## config.mk

```make
export PLATFORM = ihp-sg13g2
export DESIGN_NAME = uart_tx
export DESIGN_NICKNAME = d
export VERILOG_FILES = /design/src/rtl/uart_tx.sv
export SDC_FILE = /design/constraint.sdc
export NUM_CORES = 1
export LEC_CHECK = 0
export ABC_AREA = 1
export ABC_CLOCK_PERIOD_IN_PS = 1400
export BUFFER_PORTS_ARGS = -buffer_cell sg13g2_buf_2
export CORE_MARGIN = 30
export CORE_UTILIZATION = 52
export CTS_CLUSTER_SIZE = 8
export DETAILED_ROUTE_END_ITERATION = 16
export PLACE_DENSITY = 0.82
export SYNTH_ARGS = -nofsm -noshare
export SYNTH_HDL_FRONTEND = slang
export SYNTH_SLANG_ARGS = --single-unit
export TNS_END_PERCENT = 10
```

## constraint.sdc

```tcl
create_clock -name iClk -period 1.4 [get_ports iClk]
set_clock_uncertainty 0.1 [all_clocks]
set_input_delay 0.14 -clock iClk [delete_from_list [all_inputs] [get_ports iClk]]
set_output_delay 0.14 -clock iClk [all_outputs]
set_load 0.03 [all_outputs]
```

## src/rtl/uart_tx.sv

```systemverilog
// 8N1 UART transmitter: accepts one byte per valid/ready handshake and shifts it
// out LSB first, each bit held for CLKS_PER_BIT clocks on an idle-high line.
module uart_tx #(
    parameter int CLK_FREQ     = 50000000,
    parameter int BAUD         = 115200,
    parameter int CLKS_PER_BIT = CLK_FREQ / BAUD
) (
    input  logic       iClk,
    input  logic       iRst,
    input  logic [7:0] iData,
    input  logic       iValid,
    output logic       oReady,
    output logic       oTx,
    output logic       oBusy,
    output logic       oDone,
    output logic [1:0] oState
);
    localparam logic [15:0] LAST_CNT = 16'(CLKS_PER_BIT - 1);

    typedef enum logic [1:0] {
        IDLE  = 2'd0,
        START = 2'd1,
        DATA  = 2'd2,
        STOP  = 2'd3
    } state_t;

    state_t      state, stateNext;
    logic [15:0] baudCnt, baudCntNext;
    logic [2:0]  bitCnt, bitCntNext;
    logic [7:0]  shiftReg, shiftRegNext;
    logic        txNext, readyNext, busyNext, doneNext;
    logic        bitEnd;

    assign bitEnd = (baudCnt == LAST_CNT);
    assign oState = state;

    always_ff @(posedge iClk or negedge iRst) begin
        if (!iRst) begin
            state    <= IDLE;
            baudCnt  <= '0;
            bitCnt   <= '0;
            shiftReg <= '0;
            oTx      <= 1'b1;
            oReady   <= 1'b1;
            oBusy    <= 1'b0;
            oDone    <= 1'b0;
        end else begin
            state    <= stateNext;
            baudCnt  <= baudCntNext;
            bitCnt   <= bitCntNext;
            shiftReg <= shiftRegNext;
            oTx      <= txNext;
            oReady   <= readyNext;
            oBusy    <= busyNext;
            oDone    <= doneNext;
        end
    end

    // Handshake: a byte transfers on a rising edge where iValid and oReady are both 1;
    // iValid while oReady is 0 is ignored entirely (nothing is queued).
    always_comb begin
        stateNext    = state;
        baudCntNext  = baudCnt;
        bitCntNext   = bitCnt;
        shiftRegNext = shiftReg;
        txNext       = oTx;
        readyNext    = oReady;
        busyNext     = oBusy;
        doneNext     = 1'b0;

        case (state)
            IDLE: begin
                txNext      = 1'b1;
                readyNext   = 1'b1;
                busyNext    = 1'b0;
                baudCntNext = '0;
                if (iValid && oReady) begin
                    stateNext    = START;
                    shiftRegNext = iData;
                    txNext       = 1'b0;
                    readyNext    = 1'b0;
                    busyNext     = 1'b1;
                    bitCntNext   = '0;
                end
            end
            START: begin
                if (bitEnd) begin
                    stateNext   = DATA;
                    baudCntNext = '0;
                    txNext      = shiftReg[0];
                end else begin
                    baudCntNext = baudCnt + 16'd1;
                end
            end
            DATA: begin
                if (bitEnd) begin
                    baudCntNext  = '0;
                    shiftRegNext = {1'b0, shiftReg[7:1]};
                    bitCntNext   = bitCnt + 3'd1;
                    if (bitCnt == 3'd7) begin
                        stateNext = STOP;
                        txNext    = 1'b1;
                    end else begin
                        // next bit on the line is the one about to land in shiftReg[0]
                        txNext = shiftReg[1];
                    end
                end else begin
                    baudCntNext = baudCnt + 16'd1;
                end
            end
            STOP: begin
                if (bitEnd) begin
                    stateNext   = IDLE;
                    baudCntNext = '0;
                    txNext      = 1'b1;
                    readyNext   = 1'b1;
                    busyNext    = 1'b0;
                    doneNext    = 1'b1;
                end else begin
                    baudCntNext = baudCnt + 16'd1;
                end
            end
            default: begin
                stateNext   = IDLE;
                baudCntNext = '0;
                bitCntNext  = '0;
                txNext      = 1'b1;
                readyNext   = 1'b1;
                busyNext    = 1'b0;
            end
        endcase
    end
endmodule

```

**After elaboration in Yosys (flattened, before gate mapping)**

Index checks and enable logic that the tools add are counted.

- $add $sub $neg: 2
- Equal/unequal tests: 10
- Muxes and demuxes: 26
- Reductions and logical operators: 9

Operator list:

| kind | count |
|---|---|
| $pmux 16 s2 | 1 |
| $add 16x1->16 const B | 1 |
| $eq 16x9->1 const B | 1 |
| $mux 16 | 1 |
| $mux 8 | 2 |
| $pmux 8 s2 | 1 |
| $mux 2 | 5 |
| $ne 2x2->1 const B | 5 |
| $mux 1 | 9 |
| $pmux 2 s4 | 1 |
| $mux 3 | 2 |
| $pmux 3 s2 | 1 |
| $reduce_and 3->1 | 2 |
| $reduce_and 5->1 | 1 |
| $eq 2x2->1 const B | 2 |
| $pmux 1 s2 | 2 |
| $pmux 1 s4 | 1 |
| $reduce_bool 2->1 | 2 |
| $add 3x1->3 const B | 1 |
| $eq 3x3->1 const B | 1 |
| $reduce_or 3->1 | 1 |
| $eq 2x1->1 const B | 1 |
| $logic_not 2->1 | 1 |
| $reduce_and 2->1 | 1 |
| $logic_and 1x1->1 | 1 |

- Register bits after elaboration: 33
- Input port bits: 11
- Output and inout port bits: 6
- Logic and storage cells: 55

**Longest topological paths before layout**

Gate-level depths: netlist (run 1).

- Word-level depth: 4
- Depth in mapped cells: 10

**Least setup slack after synthesis (run 1)**

No wires, ideal clock.

- Path type: reg-to-reg
- Start: register baudCnt[0]
- End: register baudCnt[15]
- Arrival time: 1.148 ns
- Required time: 1.181 ns
- Path slack: 0.033 ns
- Cell stages (with the launch flop): 10
- Path through: dfrbpq_1 nand2_2 nor3_2 nand4_1 nor3_2 nand3_1 nor3_2 nand2_2 nand2b_2 nor2b_2

- Cells in the longest elaborated chain, start to end: 3

RTL lines:

| item | line | source |
|---|---|---|
| start, declared | 28 | `logic [15:0] baudCnt, baudCntNext;` |
| start signal, assigned | 49 | `baudCnt <= baudCntNext;` |
| $add 16x1->16 / $eq 16x9->1 (equally long branches) | -- |  |
| $mux 16 * | 87, 96, 112 |  |
| $pmux 16 s2 * | 71 | `case (state)` |
| named net baudCntNext[15] | 28 |  |

The timed path passes the listed nets; every way through them passes the cells marked *.
A chain may end at the register's enable or synchronous reset.

**Final worst setup path (run 1)**

- Start: register baudCnt[6]
- End: register shiftReg[1]

- Cells in the longest elaborated chain, start to end: 3

RTL lines:

| item | line | source |
|---|---|---|
| $eq 16x9->1 | 34 | `assign bitEnd = (baudCnt == LAST_CNT);` |
| $ne 2x2->1 (no line) | -- |  |
| $reduce_and 3->1 (no line) | -- |  |
| end signal, assigned | 51 | `shiftReg <= shiftRegNext;` |
| end, declared | 30 | `logic [7:0] shiftReg, shiftRegNext;` |

Every way passes these cells.

==> results of run 1 <==
==> stage by stage <==
step / utilization / cell area (um^2) / hold WS (ns) / power, W / setup slack (ns)
global placement: 0.5845 / 3083 / 0.1896 / 0.002320 / -0.02890
CTS: 0.6230 / 3286 / 0.02792 / 0.002823 / 0.01324
finish: 0.6336 / 3342 / 0.02917 / 0.002850 / 0.03936
global route: 0.6336 / 3342 / 0.01439 / 0.003008 / -0.07407
detailed placement: 0.5845 / 3083 / 0.1934 / 0.002335 / -0.09875
floorplan: - / 2823 / 0.1370 / 0.002123 / 0.03301
==> state kept, by name (all words and copies together), names as in the netlist <==
signal,cells
shiftReg,8
baudCnt,16
bitCnt,3
oBusy,1
oTx,1
oDone,1
oReady,1
oState,2
==> kinds of logic (layout without fill, tap and decap cells) <==
group | after synthesis | after routing
AND/OR/NAND/NOR | 87 | 87
AO/OA/AOI/OAI | 26 | 26
buffers and inverters | 34 | 83
flip-flops | 33 | 33
multiplexers | 1 | 1
XOR/XNOR | 1 | 1
==> final cells by class <==
cell class	instances	area, um^2	share of cell area
clock buffer	9	130.6	0.03909
clock inverter	7	38.10	0.01140
inverter	31	170.6	0.05103
multi-input combinational	115	1045	0.3127
sequential	33	1626	0.4864
timing repair buffer	36	332.0	0.09935
==> where the power goes <==
group	internal (W)	switching (W)	total, W
Sequential	0.00161	0.0000814	0.00169
Combinational	0.000264	0.000426	0.000690
Clock	0.000250	0.000221	0.000471
==> path summary, 6_finish.rpt <==
check                           cells after the start          end
worst max-delay path                                9  shiftReg[1]
worst min-delay path                                1  baudCnt[15]
worst max register to register                      9  shiftReg[1]
worst min register to register                      2        oBusy
max in group asynchronous                           2       oReady
min in group iClk                                   5  shiftReg[2]
==> routing by layer <==
layer   up-vias  global-route usage  wire, um
Metal5        -                   0         0
Metal4        0                   0        86
Metal3       21             0.05475      1862
Metal2      548             0.09016      2410
Metal1      701                   -         -
==> cells in the final DEF (no fill, tap or decap), drive strengths merged, types with 2 or more instances in the layout <==
master  instances
a21oi           9
dfrbpq         33
buf            44
nor3           16
inv            38
nand4           2
nor2           31
nor2b           4
nand2          20
nor4            3
nand2b          5
o21ai          17
nand3           6
==> timing repair <==
item	in CTS	in global routing
resized for setup	4	12
endpoints found under the setup margin	11	15
hold buffers	1	0
hold endpoints to repair	1	0
pin swaps	0	2
cloned	0	0
==> results.yml, run 1 <==
sta:
  period_minus_slack_ns: 1.361
  setup_viol: 0
  fmax_mhz: 735.0
  drv_slew: 0
  maxSlewHeadroom: 0.9141
  worst_pin_slew_ns: 0.2154
  hold_viol_final: 0
  rsz0062_at_grt: "true"
  drv_fanout: 0
  fin_crit_sh: 0.9719
  tns_ns: 0
worst_setup_path:
  crit_type: "flop to flop"
  critPathBufInv: 2
  critPathMaxStageDelay_ns: 0.20
  critPathLaunchType: "flop"
  cpLargestDelayFamily: "simple AND/OR/NAND/NOR gates"
  required_ns: 1.39
  rrSetupSlack_ns: 0.04
  crit_path_end_kind: "flop"
  startpoint: "baudCnt[6]"
  worstPathCellList: "inv_1, nand4_1, nor4_2, nand3_1, nand2b_2, nand2_2, buf_8, nor2_1, a21oi_1"
  cp_data_arrival_time_ns: 1.35
  timing.rr.start: "baudCnt[6]"
  path_max_fanout: 6
  worst_path_max_delay_cell: "dfrbpq_1"
detailed_routing:
  ant_nets: 0
  drcViolationCount: 0
  viasPerCell: 5.498
  drtIter0Drc: 96
  wire_per_inst_um: 18.87
  vias: 1270
  wirelength_mm: 4.360
  dr.pass1.iters: 4
power_and_ir_drop:
  p_leak_nw: 135.1
  peakVddDrop_v: 0.008401
  powerDensity_nw_per_um2: 852.7
floorplanning:
  die_y_um: 133.7
  num_rows: 19
  taps: 0
  initial_core_util: 0.5353
  design.portCount: 17
  dieArea_um2: 17870
  die_w_um: 133.7
  core_region_area_um2: 5274
synthesis:
  synthTopCellsByCount: "dfrbpq_1 (33), nor2_1 (31), inv_1 (30), nand2_1 (18), o21ai_1 (17)"
  synth_xor_area_frac: 0.005141
  synth_area_leaders: "dfrbpq_1 (57%), nor2_1 (8.0%), inv_1 (5.8%), o21ai_1 (5.5%), nand2_1 (4.6%)"
  synth_top_area_cell: "dfrbpq_1"
  yosys.area.top_type_share: 0.5726
  synth_area_um2: 2823
  avgSynthCellArea_um2: 15.51
  synth-simple-area-share: 0.2635
  synth_compound_area_frac: 0.08355
  synthMuxAreaShare: 0.006427
  synth.most_common_cell: "dfrbpq_1"
  synth_comb_area_leader: "simple AND/OR/NAND/NOR gates"
  yosysSeqAreaShare: 0.5726
  ys_warn_count: 1
  synthCells: 182
  ys_seq_elements: 33
  synth.net_count: 193
  ys_types: 21
  synth_flop_cell: "dfrbpq_1"
cts:
  path_clk_slew_ns: 0.04
  cts_root_buffer: "buf_4"
  clockBufferDepth: 2
  clk_latency_ns: 0.22
  cts_tree: "built"
  cts_sinks: 33
  cts_setup_buffers: 0
  htree_levels: 3
  cts_buffers: 9
place:
  routabilityCongestion: 0.4716
  portBuffers: 16
  dp_hpwl_mm: 3.343
  dp_cells: 214
final_layout:
  layout.cells.non_filler: 231
  syn_to_final_growth_pct: 18.38
  final_layout_size_suffix_gt1_frac: 0.1991
  nFillCells: 287
  antennaDiodeCount: 0
  layout.nets: 237
grt:
  grt_max_degree: 9
  grt.total_usage: 0.03523
  grt_pass1_wl_mm: 6.897
  antenna_found_initial: 0
  grt_overflow: 0
  grt_pass1_vias: 1228
worst_hold_path:
  hp-class: "input port to asynchronous set/reset pin"
status:
  status: "completed"
flow_run:
  cap_viol_max_count: 0
Power figures use the tool's default switching activity.
==> run 2, diff against run 1 <==
REMOVE_ABC_BUFFERS = 1   (was not set)
==> run 2 against run 1 <==
Net effect:
- largest cell class unchanged
- critical endpoint is now oState[1]
- combinational power rose by 1%
- highest routed layer unchanged
- maximum frequency rose by 1.0%
- critical path depth rose by 1
- critical path type unchanged
- largest power group unchanged
- setup slack improved by 0.014 ns
- cell count rose by 0.43%
==> results.yml, run 2 (synthesized netlist as in run 1, its figures left out) <==
worst_setup_path:
  worstPathCellList: "inv_1, nand4_1, nor4_2, nand3_1, buf_2, nand2_1, nand2b_1, inv_2, nand2b_1, o21ai_1"
  cp_data_arrival_time_ns: 1.34
  critPathLaunchType: "flop"
  required_ns: 1.39
  cp_common_cell: "nand2b_1"
  crit_path_end_kind: "flop"
  worst_path_max_delay_cell: "dfrbpq_2"
  crit_type: "flop to flop"
  critPathMaxStageDelay_ns: 0.20
  path_max_fanout: 4
grt:
  grt.total_usage: 0.03669
  grt_max_degree: 9
  grt_pass1_vias: 1290
  grt_overflow: 0
  antenna_found_initial: 0
  grt_pass1_wl_mm: 7.250
floorplanning:
  design.portCount: 17
  core_region_area_um2: 5274
  die_y_um: 133.7
  initial_core_util: 0.5353
  taps: 0
  dieArea_um2: 17870
  die_w_um: 133.7
  num_rows: 19
sta:
  maxSlewHeadroom: 0.9106
  holdWs_ns: 0.03199
  period_minus_slack_ns: 1.347
  hold_viol_final: 0
  drv_fanout: 0
  fin_crit_sh: 0.9622
  setup_viol: 0
  fmax_mhz: 742.4
  rsz0062_at_grt: "true"
  final.setup.worst_slack_ns: 0.05297
  worst_pin_slew_ns: 0.2240
  drv_slew: 0
final_layout:
  largest_reg_flops: 16
  final_layout_size_suffix_gt1_frac: 0.2155
  syn_to_final_growth_pct: 18.83
  layout.nets: 238
  reg_top3: "baudCnt: 16 flops, shiftReg: 8 flops, bitCnt: 3 flops"
  layout.cells.non_filler: 232
  layout_common_cells: "inv_1 (35), nor2_1 (29), dfrbpq_1 (29)"
  antennaDiodeCount: 0
  fin_util: 0.6361
  nFillCells: 277
  top_register: "baudCnt"
  mostFrequentLayoutCell: "inv_1"
detailed_routing:
  vias: 1259
  ant_nets: 0
  wire_per_inst_um: 19.81
  dr.pass1.iters: 4
  wirelength_mm: 4.597
  drtIter0Drc: 43
  drcViolationCount: 0
  viasPerCell: 5.427
cts:
  cts_setup_buffers: 0
  cts_buffers: 9
  cts_root_buffer: "buf_4"
  clk_latency_ns: 0.22
  clockBufferDepth: 2
  cts_sinks: 33
  path_clk_slew_ns: 0.04
  htree_levels: 3
  cts_tree: "built"
place:
  post-place-ws_ns: -0.03660
  dp_hpwl_mm: 3.543
  dp_cells: 215
  routabilityCongestion: 0.5013
  portBuffers: 16
worst_hold_path:
  hp-class: "input port to asynchronous set/reset pin"
power_and_ir_drop:
  p_leak_nw: 135.8
  power_frac_comb: 0.244
  sw_frac_of_total: 0.2587
  peakVddDrop_v: 0.007899
  powerDensity_nw_per_um2: 853.2
  p_int_w: 0.002122
  p_seq_frac: 0.589
  power_frac_clock: 0.166
  switching_power_w: 0.0007405
status:
  status: "completed"
flow_run:
  cap_viol_max_count: 0
## run 2: per-layer routing
layer   track usage  part of all wire  wire, um  vias up
Metal1            -                 -         -      705
Metal2      0.08605              0.50      2295      542
Metal3      0.06211              0.48      2206       12
Metal4     0.001284             0.021        95        0
Metal5            0                 0         0        -
## run 2: worst paths after layout
check,cells past startpoint,slack [ns],to,start
worst max-delay path,10,0.05,oState[1],baudCnt[6]
worst min-delay path,1,0.03,shiftReg[0],iRst
worst max register to register,10,0.05,oState[1],baudCnt[6]
worst min register to register,2,0.20,oTx,oTx
max in group asynchronous,2,0.88,oDone,iRst
min in group iClk,3,0.06,shiftReg[1],iData[1]
## run 2: per-stage QoR
| stage | cell area (um^2) | setup TNS, ns | power [W] |
|---|---|---|---|
| floorplan | 2800 | -0.5874 | 0.002109 |
| global placement | 3108 | 0 | 0.002340 |
| detailed placement | 3108 | -0.1283 | 0.002368 |
| CTS | 3308 | -0.002945 | 0.002854 |
| global route | 3355 | -0.2751 | 0.003005 |
| finish | 3355 | 0 | 0.002862 |
## run 2: power groups by stage
stage	registers, W	logic (W)	clock network [W]
after floorplan	0.00171	0.000397	0
after global placement	0.00169	0.000652	0
after detailed placement	0.00169	0.000675	0
after CTS	0.00168	0.000685	0.000489
after global routing	0.00170	0.000779	0.000525
final	0.00169	0.000699	0.000476
## run 2: worst max-delay path: cells and delay by family, from the launching register on
family / cells / cell delay (ns)
flip-flops: 1 / 0.20
AND/OR/NAND/NOR: 6 / 0.62
buffers and inverters: 3 / 0.19
AO/OA/AOI/OAI: 1 / 0.09
## run 2: cell type report
type                       count  area, um^2  area share
clock buffer                   9       130.6     0.03894
sequential                    33        1624      0.4840
multi-input combinational    115        1043      0.3110
clock inverter                 7       38.10     0.01136
inverter                      31       174.2     0.05192
timing repair buffer          37       344.7      0.1028
## run 2: timing repair
action                                  in CTS  in global routing
gates resized for setup                      3                 13
endpoints found under the setup margin       6                 16
hold buffers                                 1                  0
hold endpoints to repair                     1                  0
cloned                                       0                  0
pin swaps                                    1                  0
==> run 3, diff against run 2 <==
PLACE_DENSITY = 0.88   (was 0.82)
REMOVE_ABC_BUFFERS = not set   (was 1)
==> run 3 against run 2 <==
Net effect:
- global-route usage is essentially flat
- critical path depth down 1
- highest routed layer unchanged
- clock power about the same
==> results.yml, run 3 (synthesized netlist as in run 1, its figures left out) <==
final_layout:
  syn_to_final_growth_pct: 17.10
  reg_top3: "baudCnt: 16 flops, shiftReg: 8 flops, bitCnt: 3 flops"
  final_layout_size_suffix_gt1_frac: 0.2000
  regArea_um2: 1620
  largest_reg_flops: 16
  layout.cells.non_filler: 230
  nFillCells: 273
  multi_input_area_um2: 1038
  fin_area_um2: 3306
  layout_common_cells: "inv_1 (37), dfrbpq_1 (31), nor2_1 (29)"
  mostFrequentLayoutCell: "inv_1"
  layout.nets: 236
  top_register: "baudCnt"
  antennaDiodeCount: 0
power_and_ir_drop:
  power_frac_comb: 0.233
  p_leak_nw: 137.9
  sw_frac_of_total: 0.2584
  switching_power_w: 0.0007289
  powerDensity_nw_per_um2: 853.2
  total_power_w: 0.002821
  peakVddDrop_v: 0.005612
  p_seq_frac: 0.598
  p_int_w: 0.002092
  power_frac_clock: 0.169
sta:
  drv_fanout: 0
  drv_slew: 0
  maxSlewHeadroom: 0.9161
  rsz0062_at_grt: "true"
  hold_viol_final: 0
  period_minus_slack_ns: 1.336
  holdWs_ns: 0.06443
  fmax_mhz: 748.7
  fin_crit_sh: 0.9541
  setup_viol: 0
  worst_pin_slew_ns: 0.2105
status:
  status: "completed"
worst_hold_path:
  hp-class: "input port to asynchronous set/reset pin"
place:
  place_area_um2: 3079
  routabilityCongestion: 0.4745
  dp_hpwl_mm: 3.519
  dp_cells: 213
  portBuffers: 16
detailed_routing:
  drtIter0Drc: 107
  wire_per_inst_um: 19.68
  ant_nets: 0
  dr.pass1.iters: 4
  vias: 1247
  viasPerCell: 5.422
  drcViolationCount: 0
  wirelength_mm: 4.527
  wl_metal2_mm: 2.647
  wl_metal3_mm: 1.797
  wl_metal4_um: 83
grt:
  grt_pass1_wl_mm: 7.214
  antenna_found_initial: 0
  grt.total_usage: 0.03630
  grt_overflow: 0
  grt_max_degree: 9
  grt_pass1_vias: 1276
worst_setup_path:
  crit_path_end_kind: "flop"
  cp_data_arrival_time_ns: 1.32
  critPathLaunchType: "flop"
  worst_path_max_delay_cell: "dfrbpq_1"
  critPathMaxStageDelay_ns: 0.20
  worstPathCellList: "inv_1, nand4_1, nor4_2, nand3_1, nand2b_1, nand2_2, buf_4, nand2_1, o21ai_1"
  required_ns: 1.39
  crit_type: "flop to flop"
  path_max_fanout: 7
floorplanning:
  num_rows: 19
  taps: 0
  design.portCount: 17
  die_w_um: 133.7
  dieArea_um2: 17870
  core_region_area_um2: 5274
  initial_core_util: 0.5353
  die_y_um: 133.7
cts:
  cts_setup_buffers: 0
  cts_buffers: 9
  path_clk_slew_ns: 0.04
  cts_sinks: 33
  clk_latency_ns: 0.22
  htree_levels: 3
  cts_tree: "built"
  clockBufferDepth: 2
  cts_root_buffer: "buf_4"
flow_run:
  cap_viol_max_count: 0
[run 3: cell types whose count changed in the layout (fill, tap and decap cells not counted), sizes merged]
cell	delta
buf	-2
[run 3: final cells by class]
cell class              count  share of cell area
clock buffers               9             0.03952
clock inverters             7             0.01153
inverters                  31             0.05159
multi-input cells         115              0.3139
flip-flops and latches     33              0.4901
repair buffers             35             0.09330
[run 3: repair_timing]
action                     in CTS  in global routing
gates resized for setup         1                 11
hold endpoints to repair        1                  0
setup endpoints to repair       2                 15
hold buffers                    1                  0
[run 3: per-stage QoR]
stage / TNS [ns] / worst slack, ns / utilization
floorplan: 0 / 0.03301 / -
global placement: 0 / 0.02856 / 0.5838
detailed placement: -0.009366 / -0.009366 / 0.5838
CTS: 0 / 0.01405 / 0.6192
global route: -0.2509 / -0.04466 / 0.6268
finish: 0 / 0.06431 / 0.6268
[run 3: final timing paths]
kind / from / to / slack [ns] / cells after the start
setup / recovery: baudCnt[6] / shiftReg[6] / 0.06 / 9
hold / removal: iRst / baudCnt[12] / 0.06 / 1
setup reg to reg: baudCnt[6] / shiftReg[6] / 0.06 / 9
hold reg to reg: baudCnt[0] / baudCnt[0] / 0.18 / 1
max in group asynchronous: iRst / shiftReg[3] / 0.76 / 3
min in group iClk: iData[2] / shiftReg[2] / 0.08 / 5
[run 3: worst max-delay path: cells and delay by family, from the launching register on]
kind	cells	cell delay, ns
flip-flops	1	0.20
AND/OR/NAND/NOR	6	0.67
buffers and inverters	2	0.18
AO/OA/AOI/OAI	1	0.05
[run 3: power by group through the flow]
stage | clock network, W | logic, W | registers [W]
final | 0.000477 | 0.000658 | 0.00169
after global routing | 0.000527 | 0.000739 | 0.00170
after CTS | 0.000487 | 0.000652 | 0.00168
after detailed placement | 0 | 0.000641 | 0.00170
after global placement | 0 | 0.000625 | 0.00169
after floorplan | 0 | 0.000411 | 0.00171
[run 3: routing by layer]
layer	part of all wire	vias to the layer above	global-route usage
Metal2	0.58	533	0.09581
Metal4	0.018	0	0
Metal3	0.40	16	0.05415
Metal1	-	698	-
Metal5	0	-	0
